<file path="src/rtl/ifetch_ctrl.sv">
// Instruction-fetch controller: memory request/ready handshake, IF/ID output
// registers, PC-freeze generation and a one-entry skid buffer for decode stalls.
module ifetch_ctrl #(
  parameter logic [31:0] RESET_PC = 32'h0040_0030
) (
  input  logic        clk,
  input  logic        reset,
  input  logic [31:0] pcfetch,
  input  logic        stalld,
  input  logic        flush,
  output logic        mem_req,
  output logic [31:0] mem_addr,
  input  logic [31:0] mem_rdata,
  input  logic        mem_ready,
  output logic        stallf,
  output logic [31:0] instrd,
  output logic [31:0] pcplus4d,
  output logic        validd,
  output logic [1:0]  dbg_state
);

  localparam logic [1:0] S_IDLE  = 2'd0;
  localparam logic [1:0] S_FETCH = 2'd1;
  localparam logic [1:0] S_HOLD  = 2'd2;

  // Handshake: a read completes on any cycle where mem_req && mem_ready are both
  // high at the rising edge; mem_ready is ignored whenever mem_req is low.
  logic [1:0]  r_state;
  logic [1:0]  w_next_state;
  logic [31:0] r_instrd;
  logic [31:0] r_pcplus4d;
  logic        r_validd;
  logic [31:0] r_skid_instr;
  logic [31:0] r_skid_pc4;
  logic [31:0] w_pc4;
  logic        w_accept;
  logic        w_decode_busy;

  assign w_pc4         = pcfetch + 32'd4;
  assign w_accept      = (r_state == S_FETCH) && mem_ready;
  assign w_decode_busy = stalld && r_validd;

  always_ff @(posedge clk) begin
    if (reset) begin
      r_state <= S_IDLE;
    end else begin
      r_state <= w_next_state;
    end
  end

  always_comb begin
    w_next_state = r_state;
    if (flush) begin
      w_next_state = S_FETCH;
    end else begin
      case (r_state)
        S_IDLE:  w_next_state = S_FETCH;
        S_FETCH: if (mem_ready && w_decode_busy) w_next_state = S_HOLD;
        S_HOLD:  if (!stalld) w_next_state = S_FETCH;
        default: w_next_state = S_IDLE;
      endcase
    end
  end

  always_comb begin
    mem_req   = (r_state == S_FETCH);
    mem_addr  = pcfetch;
    stallf    = !reset && !flush &&
                ((r_state == S_IDLE) || (r_state == S_HOLD) ||
                 ((r_state == S_FETCH) && !mem_ready));
    dbg_state = r_state;
  end

  // A flush kills both the in-flight response and anything parked in the skid.
  always_ff @(posedge clk) begin
    if (reset) begin
      r_instrd     <= 32'd0;
      r_pcplus4d   <= 32'd0;
      r_validd     <= 1'b0;
      r_skid_instr <= 32'd0;
      r_skid_pc4   <= 32'd0;
    end else if (flush) begin
      r_validd     <= 1'b0;
      r_skid_instr <= 32'd0;
      r_skid_pc4   <= 32'd0;
    end else begin
      case (r_state)
        S_FETCH: begin
          if (w_accept && !w_decode_busy) begin
            r_instrd   <= mem_rdata;
            r_pcplus4d <= w_pc4;
            r_validd   <= 1'b1;
          end else if (w_accept) begin
            r_skid_instr <= mem_rdata;
            r_skid_pc4   <= w_pc4;
          end else if (!stalld) begin
            r_validd <= 1'b0;
          end
        end
        S_HOLD: begin
          if (!stalld) begin
            r_instrd   <= r_skid_instr;
            r_pcplus4d <= r_skid_pc4;
            r_validd   <= 1'b1;
          end
        end
        default: ;
      endcase
    end
  end

  assign instrd   = r_instrd;
  assign pcplus4d = r_pcplus4d;
  assign validd   = r_validd;

endmodule

</file>
<file path="config.mk">
export PLATFORM = ihp-sg13g2
export DESIGN_NAME = ifetch_ctrl
export DESIGN_NICKNAME = d
export VERILOG_FILES = /design/src/rtl/ifetch_ctrl.sv
export SDC_FILE = /design/constraint.sdc
export NUM_CORES = 1
export LEC_CHECK = 0
export BUFFER_PORTS_ARGS = -buffer_cell sg13g2_buf_2
export CORE_ASPECT_RATIO = 1.25
export CORE_MARGIN = 22
export CORE_UTILIZATION = 40
export CTS_CLUSTER_SIZE = 7
export DETAILED_ROUTE_END_ITERATION = 8
export GPL_TIMING_DRIVEN = 0
export SKIP_CTS_REPAIR_TIMING = 1
export SYNTH_ARGS = -nofsm -noshare
export SYNTH_HDL_FRONTEND = slang
export SYNTH_SLANG_ARGS = --single-unit
</file>
<file path="constraint.sdc">
create_clock -name clk -period 1.3 [get_ports clk]
set_input_delay 0.195 -clock clk [delete_from_list [all_inputs] [get_ports clk]]
set_output_delay 0.195 -clock clk [all_outputs]
set_load 0.02 [all_outputs]
</file>
### Word-level counts from Yosys, hierarchy flattened

Index checks and enable logic that the tools add are counted.

* reductions and logical operators: 21
* equal/unequal tests: 9
* add/subtract/negate cells: 1
* multiplexer cells: 15
* bitwise gates (word level): 2

Operators by type and width (number)
* $mux W32: 4
* $pmux W32 S2: 2
* $add A32 B3 Y32 const B: 1
* $ne A3 B2 Y1 const B: 3
* $reduce_and A4 Y1: 2
* $logic_and A1 B1 Y1: 7
* $pmux W2 S3: 1
* $mux W1: 5
* $logic_not A1 Y1: 4
* $mux W2: 2
* $ne A2 B1 Y1 const B: 2
* $reduce_and A2 Y1: 2
* $ne A3 B3 Y1 const B: 1
* $reduce_and A3 Y1: 1
* $eq A2 B1 Y1 const B: 1
* $eq A2 B2 Y1 const B: 1
* $logic_not A2 Y1: 1
* $logic_or A1 B1 Y1: 2
* $ne A2 B2 Y1 const B: 1
* $not A1 Y1: 2
* $pmux W1 S2: 1
* $reduce_bool A2 Y1: 1
* $reduce_or A2 Y1: 1

* output and inout port bits: 101
* bits of input ports: 69
* flip-flop bits (word level): 131

### Depth between registers and ports, before layout

Gate-level depths: netlist of run 1.

* word-level depth: 5
* depth in mapped cells: 9

### Worst setup path before layout of run 1

OpenSTA, ideal clock, no wires.

* kind: reg-to-reg
* start point: register r_state[0] (netlist: dbg_state[0])
* end point: register r_skid_pc4[16]
* required time: 1181 ps
* stages on the path, launching flop included: 9
* arrival time: 1135 ps
* period minus slack after synthesis: 1254 ps
* setup slack: 46 ps
* cell sequence: dfrbpq_1 buf_8 nor2b_1 nand3_1 buf_1 buf_2 buf_1 nor2_1 nor2_1

* word-level cells in the longest chain between the ends: 5

Ends and longest elaborated chain
* start, declared: RTL line 28 `logic [1:0] r_state;`
* start signal, assigned: RTL line 47 `r_state <= w_next_state;`
* $eq A2 B1 Y1 *
* via mem_req: RTL line 11 `output logic mem_req,`
* $logic_and A1 B1 Y1: RTL line 40 `assign w_accept = (r_state == S_FETCH) && mem_ready;`
* $logic_and A1 B1 Y1: RTL line 89 `if (w_accept && !w_decode_busy) begin`
* $not A1 Y1 (no line)
* $reduce_and A3 Y1 (no line) *
* end signal, assigned: RTL line 95 `r_skid_pc4 <= w_pc4;`
* end, declared: RTL line 34 `logic [31:0] r_skid_pc4;`

Mark *: on every way through the listed nets, which the timed path passes. The rest lies on a longest branch.
A chain may end at the register's enable or synchronous reset.

### Worst setup path in the final report of run 1

* start point: register r_state[1] (netlist: dbg_state[1])
* end point: register r_pcplus4d[10] (netlist: pcplus4d[10])

* word-level cells in the longest chain between the ends: 5

Ends and longest elaborated chain
* $eq A2 B1 Y1: RTL line 40, 87
* $logic_and A1 B1 Y1: RTL line 40
* $logic_and A1 B1 Y1: RTL line 89
* $ne A2 B1 Y1 (no line)
* $reduce_and A4 Y1 (no line)
* end signal, assigned: RTL line 91 `r_pcplus4d <= w_pc4;`
* end signal, assigned: RTL line 103 `r_pcplus4d <= r_skid_pc4;`
* end, declared: RTL line 31 `logic [31:0] r_pcplus4d;`

Parallel ways exist; a longest one is shown, timed or not.

==> results of run 1 <==
-- power by group --
group	switching, W	internal, W	total (W)
combinational	0.000430	0.000337	0.000768
clock	0.00152	0.00365	0.00517
sequential	0.0000234	0.00555	0.00558
total	0.00197	0.00954	0.0115
-- state kept, by name, summed over array words and instances, names as in the netlist --
register / count
instrd: 32
pcplus4d: 32
r_skid_instr: 32
r_skid_pc4: 32
dbg_state: 2
validd: 1
-- synth_stat cells (all sizes together) --
master  count  area, um^2
a21o        4        50.8
a21oi     101         916
a221oi      6        87.1
a22oi      42         456
and2        8        72.6
and3        2        25.4
and4        3        43.5
buf       108         931
dfrbpq    131        6420
inv        17        92.5
mux2       11         200
nand2     168        1220
nand2b      2        18.1
nand3      29         263
nand3b      1        12.7
nand4      13         142
nor2       82         595
nor2b       4        36.3
nor3       10        90.7
nor4       10         152
o21ai      54         490
or2         2        18.1
or3         2        25.4
or4         1        14.5
tiehi       1        7.26
xnor2      23         334
xor2        5        72.6
-- cell families after synthesis --
family          Yosys count  share of synthesized area [%]
buf+inv                 125                           8.00
simple gates            337                           21.4
compound gates          207                           15.6
mux                      11                           1.56
flops                   131                           50.2
xor+xnor                 28                           3.18
other cells               1                         0.0568
-- critical path: cells and delay by family (launching register included) --
family	cells	cell delay, ps
buffers and inverters	6	450
AND/OR/NAND/NOR	2	350
AO/OA/AOI/OAI	2	230
flip-flops	1	200
-- worst max path at each step --
stage                     endpoint  slack (ps)  depth (start not counted)          from
global placement      pcplus4d[18]        -200                          6    pcfetch[4]
CTS                     instrd[26]        -550                         12  dbg_state[1]
global route            instrd[21]        -140                         11  dbg_state[1]
finish                pcplus4d[10]         -70                         10  dbg_state[1]
floorplan           r_skid_pc4[16]          50                          8  dbg_state[0]
detailed placement      instrd[24]        -540                         12  dbg_state[1]
-- area by class of cell --
class / count / area share [%]
Tie cell: 131 / 5.10
Inverter: 17 / 0.497
Buffer: 104 / 6.06
Clock buffer: 49 / 8.07
Sequential cell: 131 / 34.5
Timing Repair Buffer: 280 / 16.7
Multi-Input combinational cell: 583 / 29.0
Clock inverter: 3 / 0.0877
-- per-stage QoR --
stage / util, % / setup TNS (ps) / hold WS [ps] / total power [W] / area, um^2
2_1_floorplan: - / 0 / 277 / 0.00595 / 13700
3_3_place_gp: 48.5 / -6680 / 278 / 0.00623 / 15200
3_5_place_dp: 49.9 / -34860 / 281 / 0.00626 / 15700
5_1_grt: 59.3 / -4770 / 2.02 / 0.0118 / 18600
4_1_cts: 54.7 / -35780 / -28.0 / 0.0114 / 17200
6_report: 59.3 / -1090 / 11.0 / 0.0115 / 18600
-- layout by cell type, fill, tap and decap left out, types with 13 or more instances in the layout --
cell,count
nand4_1,13
nand2_1,166
dfrbpq_1,129
nand3_1,29
buf_1,112
buf_4,23
inv_1,20
o21ai_1,54
buf_16,25
tiehi,131
a22oi_1,42
a21oi_1,98
buf_2,193
nor2_1,78
dlygate4sd3_1,23
xnor2_1,23
buf_8,57
-- metal layers --
| metal | track usage, % | wire, um | up-vias |
|---|---|---|---|
| Metal5 | 0 | 0 | - |
| Metal4 | 0.0633 | 1090 | 0 |
| Metal3 | 13.7 | 14600 | 168 |
| Metal2 | 24.2 | 19200 | 3190 |
| Metal1 | - | - | 3710 |
==> metrics.txt, run 1 <==
Pwr per Cell Area 618 nW/um^2; share of cells above drive strength 1 24.6%; Mapped Area 12800 um^2; Pleak 929 nW; R2R setup slack -70 ps; Seq. cell area 6420 um^2; post-synthesis instance total 840; post-DP HPWL 27300 um; Clock Path Buffers 3; period utilization 105%; IR Drop Worst-Case VDD 0.00778 V; I/O Buffers 166; die area 49700 um^2; Startpoint Class register; Least-Margin Pin Slew 392 ps; dpl ws -539 ps; post-synthesis cell type count 32; placed cells 1196; register bit total from synthesis 131; Post-Route WL 34800 um; CP endpoint kind register; Max Cap Viol 0; Tmin final 1370 ps; Finished Layout Cells 1298; Multi-input gate area 5400 um^2; Top cell by count, worst path buf_16; Cell Rows 52; DR iter-0 viols 440; vias 7068; Crit path largest cell delay 200 ps; DRT Pass-1 Iters 4; # clock sinks 131; core footprint 31400 um^2; FF-to-FF End pcplus4d[10]; Remaining Overflow, GRT 0; largest net degree at the start of global routing 17; Slew HR 84.4%; Mapped Avg Cell Area 15.2 um^2; Die H 244 um; vias in the first global route 7054; CTS Root Cell buf_8; max-fanout violation count 1; initial core utilization 40.7%; Hold Crit Start mem_rdata[0]; Hold Path Cell Cnt 3; CTS Buf Count 49; fmax 0.731 GHz; reg-to-reg critical path startpoint dbg_state[1]; H-tree depth 5; Synth Warn # 1; Diodes inserted 0; register area share after synthesis 50.2%; status finished, violations left; Placer Congestion 0.579; slowest cell on the critical path dfrbpq_2; tapcells inserted 0; chip width 204 um; Worst-path clk slew 20 ps; clock skew 4.93 ps; antenna violations before repair 0; PnR worst setup slack -67.4 ps; Slew Viols, Final 0; CP Cell Sequence buf_16 -> nand3b_1 -> or3_1 -> buf_8 -> buf_16 -> buf_16 -> buf_16 -> buf_16 -> a221oi_1 -> a21o_1; FILL cells 1697; violated checks fanout limit, setup timing; TritonCTS clock tree done; RSZ-0062 raised after global routing true; Worst-Skew Late Latency 370 ps; worst r2r path cells 10; GR Util All Layers 9.16%; IO Count 170; first-pass GRT wire length 50900 um; Residual DRC 0; hold endpoint r_skid_instr[0]; fin nets 1366; CP Data Required Time 1550 ps; Via density 5.45; routed length per placed instance 26.8 um; Final Hold Fails 0; Antenna Nets Post-Route 0; Max Fanout on Critical Path 8; Arrival @ worst endpoint 1620 ps; area grow syn2layout 45.7%; critical path class register to register; final setup vio count 39; Hold Path Class primary input to register
No activity file was read; power rests on OpenSTA's default activity.
==> inputs of run 2 (changes only) <==
--- a/config.mk
+++ b/config.mk
@@ -12,6 +12,7 @@
 export CTS_CLUSTER_SIZE = 7
 export DETAILED_ROUTE_END_ITERATION = 8
 export GPL_TIMING_DRIVEN = 0
+export SETUP_SLACK_MARGIN = 0.15
 export SKIP_CTS_REPAIR_TIMING = 1
 export SYNTH_ARGS = -nofsm -noshare
 export SYNTH_HDL_FRONTEND = slang
==> metrics.txt, run 2 (same netlist as run 1, synthesis figures left out) <==
Tmin final 1410 ps (+44.3 ps); Multi-input gate area 5830 um^2 (+8.1%); period utilization 109% (+3.4 points); vias in the first global route 6902 (-2.2%); fin nets 1411 (+3.3%); Die H 244 um (unchanged); Startpoint Class register; I/O Buffers 166 (unchanged); CTS Root Cell buf_8; Via density 5.54 (+1.8%); initial core utilization 40.7% (unchanged); dpl cell area 15700 um^2 (+0.10%); status finished, violations left; H-tree depth 5 (unchanged); Arrival @ worst endpoint 1660 ps (+40 ps); Hold Path Class primary input to register; TritonCTS clock tree done; Post-Route WL 37500 um (+7.7%); vias 7456 (+5.5%); tapcells inserted 0 (unchanged); IR Drop Worst-Case VDD 0.0149 V (+91%); Worst-path clk slew 30 ps (about the same); dpl ws -550 ps (-11.2 ps); total negative slack -4270 ps (-3180 ps); die area 49700 um^2 (unchanged); first-pass GRT wire length 49700 um (-2.3%); largest net degree at the start of global routing 17 (unchanged); Pwr per Cell Area 559 nW/um^2 (-9.5%); routed length per placed instance 27.9 um (+3.9%); Reg power frac 47.8% (-0.6 points); antenna violations before repair 0 (unchanged); CP Data Required Time 1550 ps (about the same); violated checks fanout limit, setup timing; max-fanout violation count 1 (unchanged); CTS Buf Count 49 (unchanged); Worst-Skew Late Latency 380 ps (about the same); switching share of power 17.5% (+0.39 points); IO Count 170 (unchanged); Slew HR 84.6% (+0.21 points); DR iter-0 viols 415 (-5.7%); post-route cell area 20900 um^2 (+12%); Diodes inserted 0 (unchanged); final core occ 66.4% (+7.1 points); Internal Power 0.00962 W (+0.83%); fmax 0.708 GHz (-3.1%); Cell Rows 52 (unchanged); most common cell after layout, fill and taps aside buf_2; post-DP HPWL 26900 um (-1.6%); GR Util All Layers 9.02% (-0.14 points); DRT Pass-1 Iters 5 (+1); Residual DRC 0 (unchanged); highest-count cells in the layout ignoring fill and taps buf_2, nand2_1, tiehi; Clock Power Share 44.8% (about the same); # clock sinks 131 (unchanged); Remaining Overflow, GRT 0 (unchanged); RSZ-0062 raised after global routing true; Slew Viols, Final 0 (unchanged); worst r2r path cells 10 (unchanged); chip width 204 um (unchanged); Placer Congestion 0.579 (about the same); Least-Margin Pin Slew 386 ps (-5.36 ps); Max Cap Viol 0 (unchanged); Max Fanout on Critical Path 5 (-3); Clock Path Buffers 3 (unchanged); CP endpoint kind register; critical path class register to register; clock skew 7.15 ps (+2.23 ps); Antenna Nets Post-Route 0 (unchanged); Seq. cell area 6420 um^2 (about the same); area grow syn2layout 63.1%; Pleak 858 nW (-7.6%); Sw Pwr 0.00204 W (+3.6%); Hold Path Cell Cnt 3 (unchanged); share of cells above drive strength 1 33.6% (+9.0 points); PnR worst setup slack -112 ps (-44.3 ps); FILL cells 1506 (-11%); core footprint 31400 um^2 (unchanged); Final Hold Fails 0 (unchanged); final hold slack 21.8 ps (+10.8 ps); final setup vio count 84 (+120%); Comb power frac 7.4% (+0.7 points)
run 2: path summary, 6_finish.rpt:
check | start | slack (ps) | to
hold / removal | mem_rdata[31] | 20 | r_skid_instr[31]
setup / recovery | dbg_state[1] | -110 | instrd[1]
setup reg to reg | dbg_state[1] | -110 | instrd[1]
hold reg to reg | r_skid_instr[19] | 290 | r_skid_instr[19]
run 2: per-stage QoR:
stage               instances  total power [W]
floorplan                 970          0.00595
global placement         1136          0.00623
detailed placement       1196          0.00626
CTS                      1250           0.0114
global route             1345           0.0120
finish                   1345           0.0117
run 2: layout make-up:
type / count / share of cell area [%]
clock inverters: 3 / 0.0783
clock buffers: 51 / 7.28
inverters: 17 / 0.444
repair buffers: 321 / 21.0
tie cells: 131 / 4.56
plain buffers: 108 / 7.88
flip-flops and latches: 131 / 30.8
multi-input cells: 583 / 28.0
run 2: layer usage:
metal	GRT usage, %	wire (um)	share of wire, %	up-vias
Metal5	0	12	0.032	-
Metal1	-	-	-	3813
Metal3	13.5	15500	41	227
Metal4	0.308	1620	4.3	2
Metal2	23.5	20400	54	3414
run 2: critical path: stages (launching register included):
cell	delay, ps
dfrbpq_2	190
buf_8	80
nand3b_1	180
or3_1	210
buf_8	100
buf_1	80
buf_2	100
buf_1	100
a22oi_1	150
a21oi_2	60
nor2_2	50
run 2: power by group through the flow:
stage / combinational [W] / clock (W) / sequential [W]
global placement: 0.000612 / 0 / 0.00562
CTS: 0.000642 / 0.00522 / 0.00558
global route: 0.000931 / 0.00547 / 0.00558
finish: 0.000863 / 0.00522 / 0.00558
detailed placement: 0.000639 / 0 / 0.00562
floorplan: 0.000302 / 0 / 0.00565
==> inputs of run 3 (changes only) <==
==> constraint.sdc (replaced) <==
create_clock -name clk -period 1.76 [get_ports clk]
set_input_delay 0.264 -clock clk [delete_from_list [all_inputs] [get_ports clk]]
set_output_delay 0.264 -clock clk [all_outputs]
set_load 0.02 [all_outputs]
==> metrics.txt, run 3 (same netlist as run 1, synthesis figures left out) <==
status finished, violations left; violated checks fanout limit; max-fanout violation count 1 (unchanged); Buffers & Inverters on Critical Path 7 (+2); Arrival @ worst endpoint 1790 ps (+130 ps); switching share of power 17.0% (-0.51 points); DR iter-0 viols 357 (-14%); Top Family by Delay on Critical Path buffers and inverters; CP startpoint dbg_state[1]; post-DP HPWL 27300 um (+1.6%); vias in the first global route 7054 (+2.2%); WP depth 11 (+1); RSZ-0062 raised after global routing true; Via density 5.46 (-1.5%); CP Cell Sequence buf_8 -> buf_2 -> nand3b_1 -> or3_1 -> buf_4 -> buf_4 -> buf_4 -> buf_4 -> buf_4 -> a221oi_1 -> a21o_1; CTS Buf Count 49 (unchanged); most common cell after layout, fill and taps aside buf_2; GR Util All Layers 9.16% (+0.14 points); largest net degree at the start of global routing 17 (unchanged); total negative slack 0 ps (+4270 ps); Internal Power 0.00698 W (-27%); R2R setup slack 220 ps (+330 ps); CP Data Required Time 2010 ps (+460 ps); final setup vio count 0 (-100%); Residual DRC 0 (unchanged); Pleak 972 nW (+13%); Seq. cell area 6420 um^2 (about the same); Pwr per Cell Area 484 nW/um^2 (-13%); slowest cell on the critical path dfrbpq_1; Max Cap Viol 0 (unchanged); IO Count 170 (unchanged); placed cells 1196 (unchanged); Top cell by count, worst path buf_4; TritonCTS clock tree done; Worst-path clk slew 20 ps (about the same); fmax 0.650 GHz (-8.2%); Placer Congestion 0.579 (about the same); share of cells above drive strength 1 21.8% (-12 points); final hold slack 72.9 ps (+51.1 ps); IR Drop Worst-Case VDD 0.0285 V (+91%); period utilization 87.4% (-21 points); die area 49700 um^2 (unchanged); H-tree depth 5 (unchanged); Post-Route WL 33800 um (-9.9%); Least-Margin Pin Slew 392 ps (+5.96 ps); Worst-Skew Late Latency 370 ps (about the same); CP endpoint kind register; Cell Rows 52 (unchanged); Remaining Overflow, GRT 0 (unchanged); Slew Viols, Final 0 (unchanged); vias 6850 (-8.1%); Reg power frac 49.0% (+1.2 points); Startpoint Class register; core footprint 31400 um^2 (unchanged); Hold Path Class primary input to register; DRT Pass-1 Iters 4 (-1); initial core utilization 40.7% (unchanged); area grow syn2layout 35.7%; Sw Pwr 0.00143 W (-30%); Clock Power Share 45.3% (+0.5 points); PnR worst setup slack 223 ps (+334 ps); # clock sinks 131 (unchanged); I/O Buffers 166 (unchanged); Antenna Nets Post-Route 0 (unchanged); fin nets 1322 (-6.3%); Diodes inserted 0 (unchanged); Clock Path Buffers 3 (unchanged); Die H 244 um (unchanged); chip width 204 um (unchanged); Multi-input gate area 5360 um^2 (-8.1%); CTS Root Cell buf_8; tapcells inserted 0 (unchanged); FILL cells 1799 (+19%); first-pass GRT wire length 50900 um (+2.3%); antenna violations before repair 0 (unchanged); clock skew 4.95 ps (-2.21 ps); reg-to-reg critical path startpoint dbg_state[1]; Finished Layout Cells 1254 (-6.8%); worst r2r path cells 11 (+1); Max Fanout on Critical Path 8 (+3); FF-to-FF End pcplus4d[10]; Final Hold Fails 0 (unchanged); dpl ws -117 ps (+433 ps); critical path class register to register; Comb power frac 5.7% (-1.7 points); Tmin final 1540 ps (+126 ps); highest-count cells in the layout ignoring fill and taps buf_2, nand2_1, dfrbpq_1, tiehi, buf_1; Crit path largest cell delay 190 ps (-20 ps); routed length per placed instance 27.0 um (-3.3%); Slew HR 84.4% (-0.24 points); CP endpoint pcplus4d[10]
run 3: cell count changes in the layout (fill, tap and decap cells not counted), sizes merged:
cell / change
buf: -59
dlygate4sd3: -32
run 3: how the worst min path moves through the flow:
stage / startpoint / endpoint / cells past startpoint
finish: mem_rdata[3] / r_skid_instr[3] / 3
global route: mem_rdata[18] / r_skid_instr[18] / 3
CTS: mem_rdata[18] / r_skid_instr[18] / 3
detailed placement: pcplus4d[7] / pcplus4d[7] / 2
global placement: pcplus4d[7] / pcplus4d[7] / 2
floorplan: r_skid_instr[31] / r_skid_instr[31] / 2
run 3: area by class of cell:
| type | count | area share (%) |
|---|---|---|
| Timing Repair Buffer | 232 | 11.9 |
| Clock buffer | 49 | 8.67 |
| Multi-Input combinational cell | 583 | 30.9 |
| Sequential cell | 131 | 37.0 |
| Buffer | 108 | 5.40 |
| Clock inverter | 3 | 0.0941 |
| Tie cell | 131 | 5.48 |
| Inverter | 17 | 0.533 |
run 3: power groups by stage:
stage          logic [W]  clock network [W]  registers (W)
3_5_place_dp    0.000473                  0        0.00415
3_3_place_gp    0.000452                  0        0.00415
4_1_cts         0.000475            0.00383        0.00412
2_1_floorplan   0.000222                  0        0.00417
6_report        0.000482            0.00381        0.00412
5_1_grt         0.000534            0.00399        0.00412
run 3: through the flow:
stage	total power (W)	utilization, %	area [um^2]
after floorplan	0.00439	-	13700
after global placement	0.00460	48.5	15200
after detailed placement	0.00462	49.9	15700
after CTS	0.00842	54.7	17200
after global routing	0.00864	55.2	17300
final	0.00841	55.2	17300
run 3: per-layer routing:
layer   GRT usage, %  wire [um]  vias up
Metal4        0.0633       1000        0
Metal2          24.2      18400     3065
Metal1             -          -     3621
Metal3          13.7      14400      164
Metal5             0          0        -
run 3: worst reg2reg max path, stage delays in order, from the launching register on:
cell and delay [ps]:
dfrbpq_1 190, buf_8 80, buf_2 110, nand3b_1 150, or3_1 160, buf_4 100, buf_4 90, buf_4 100
buf_4 90, buf_4 100, a221oi_1 160, a21o_1 100
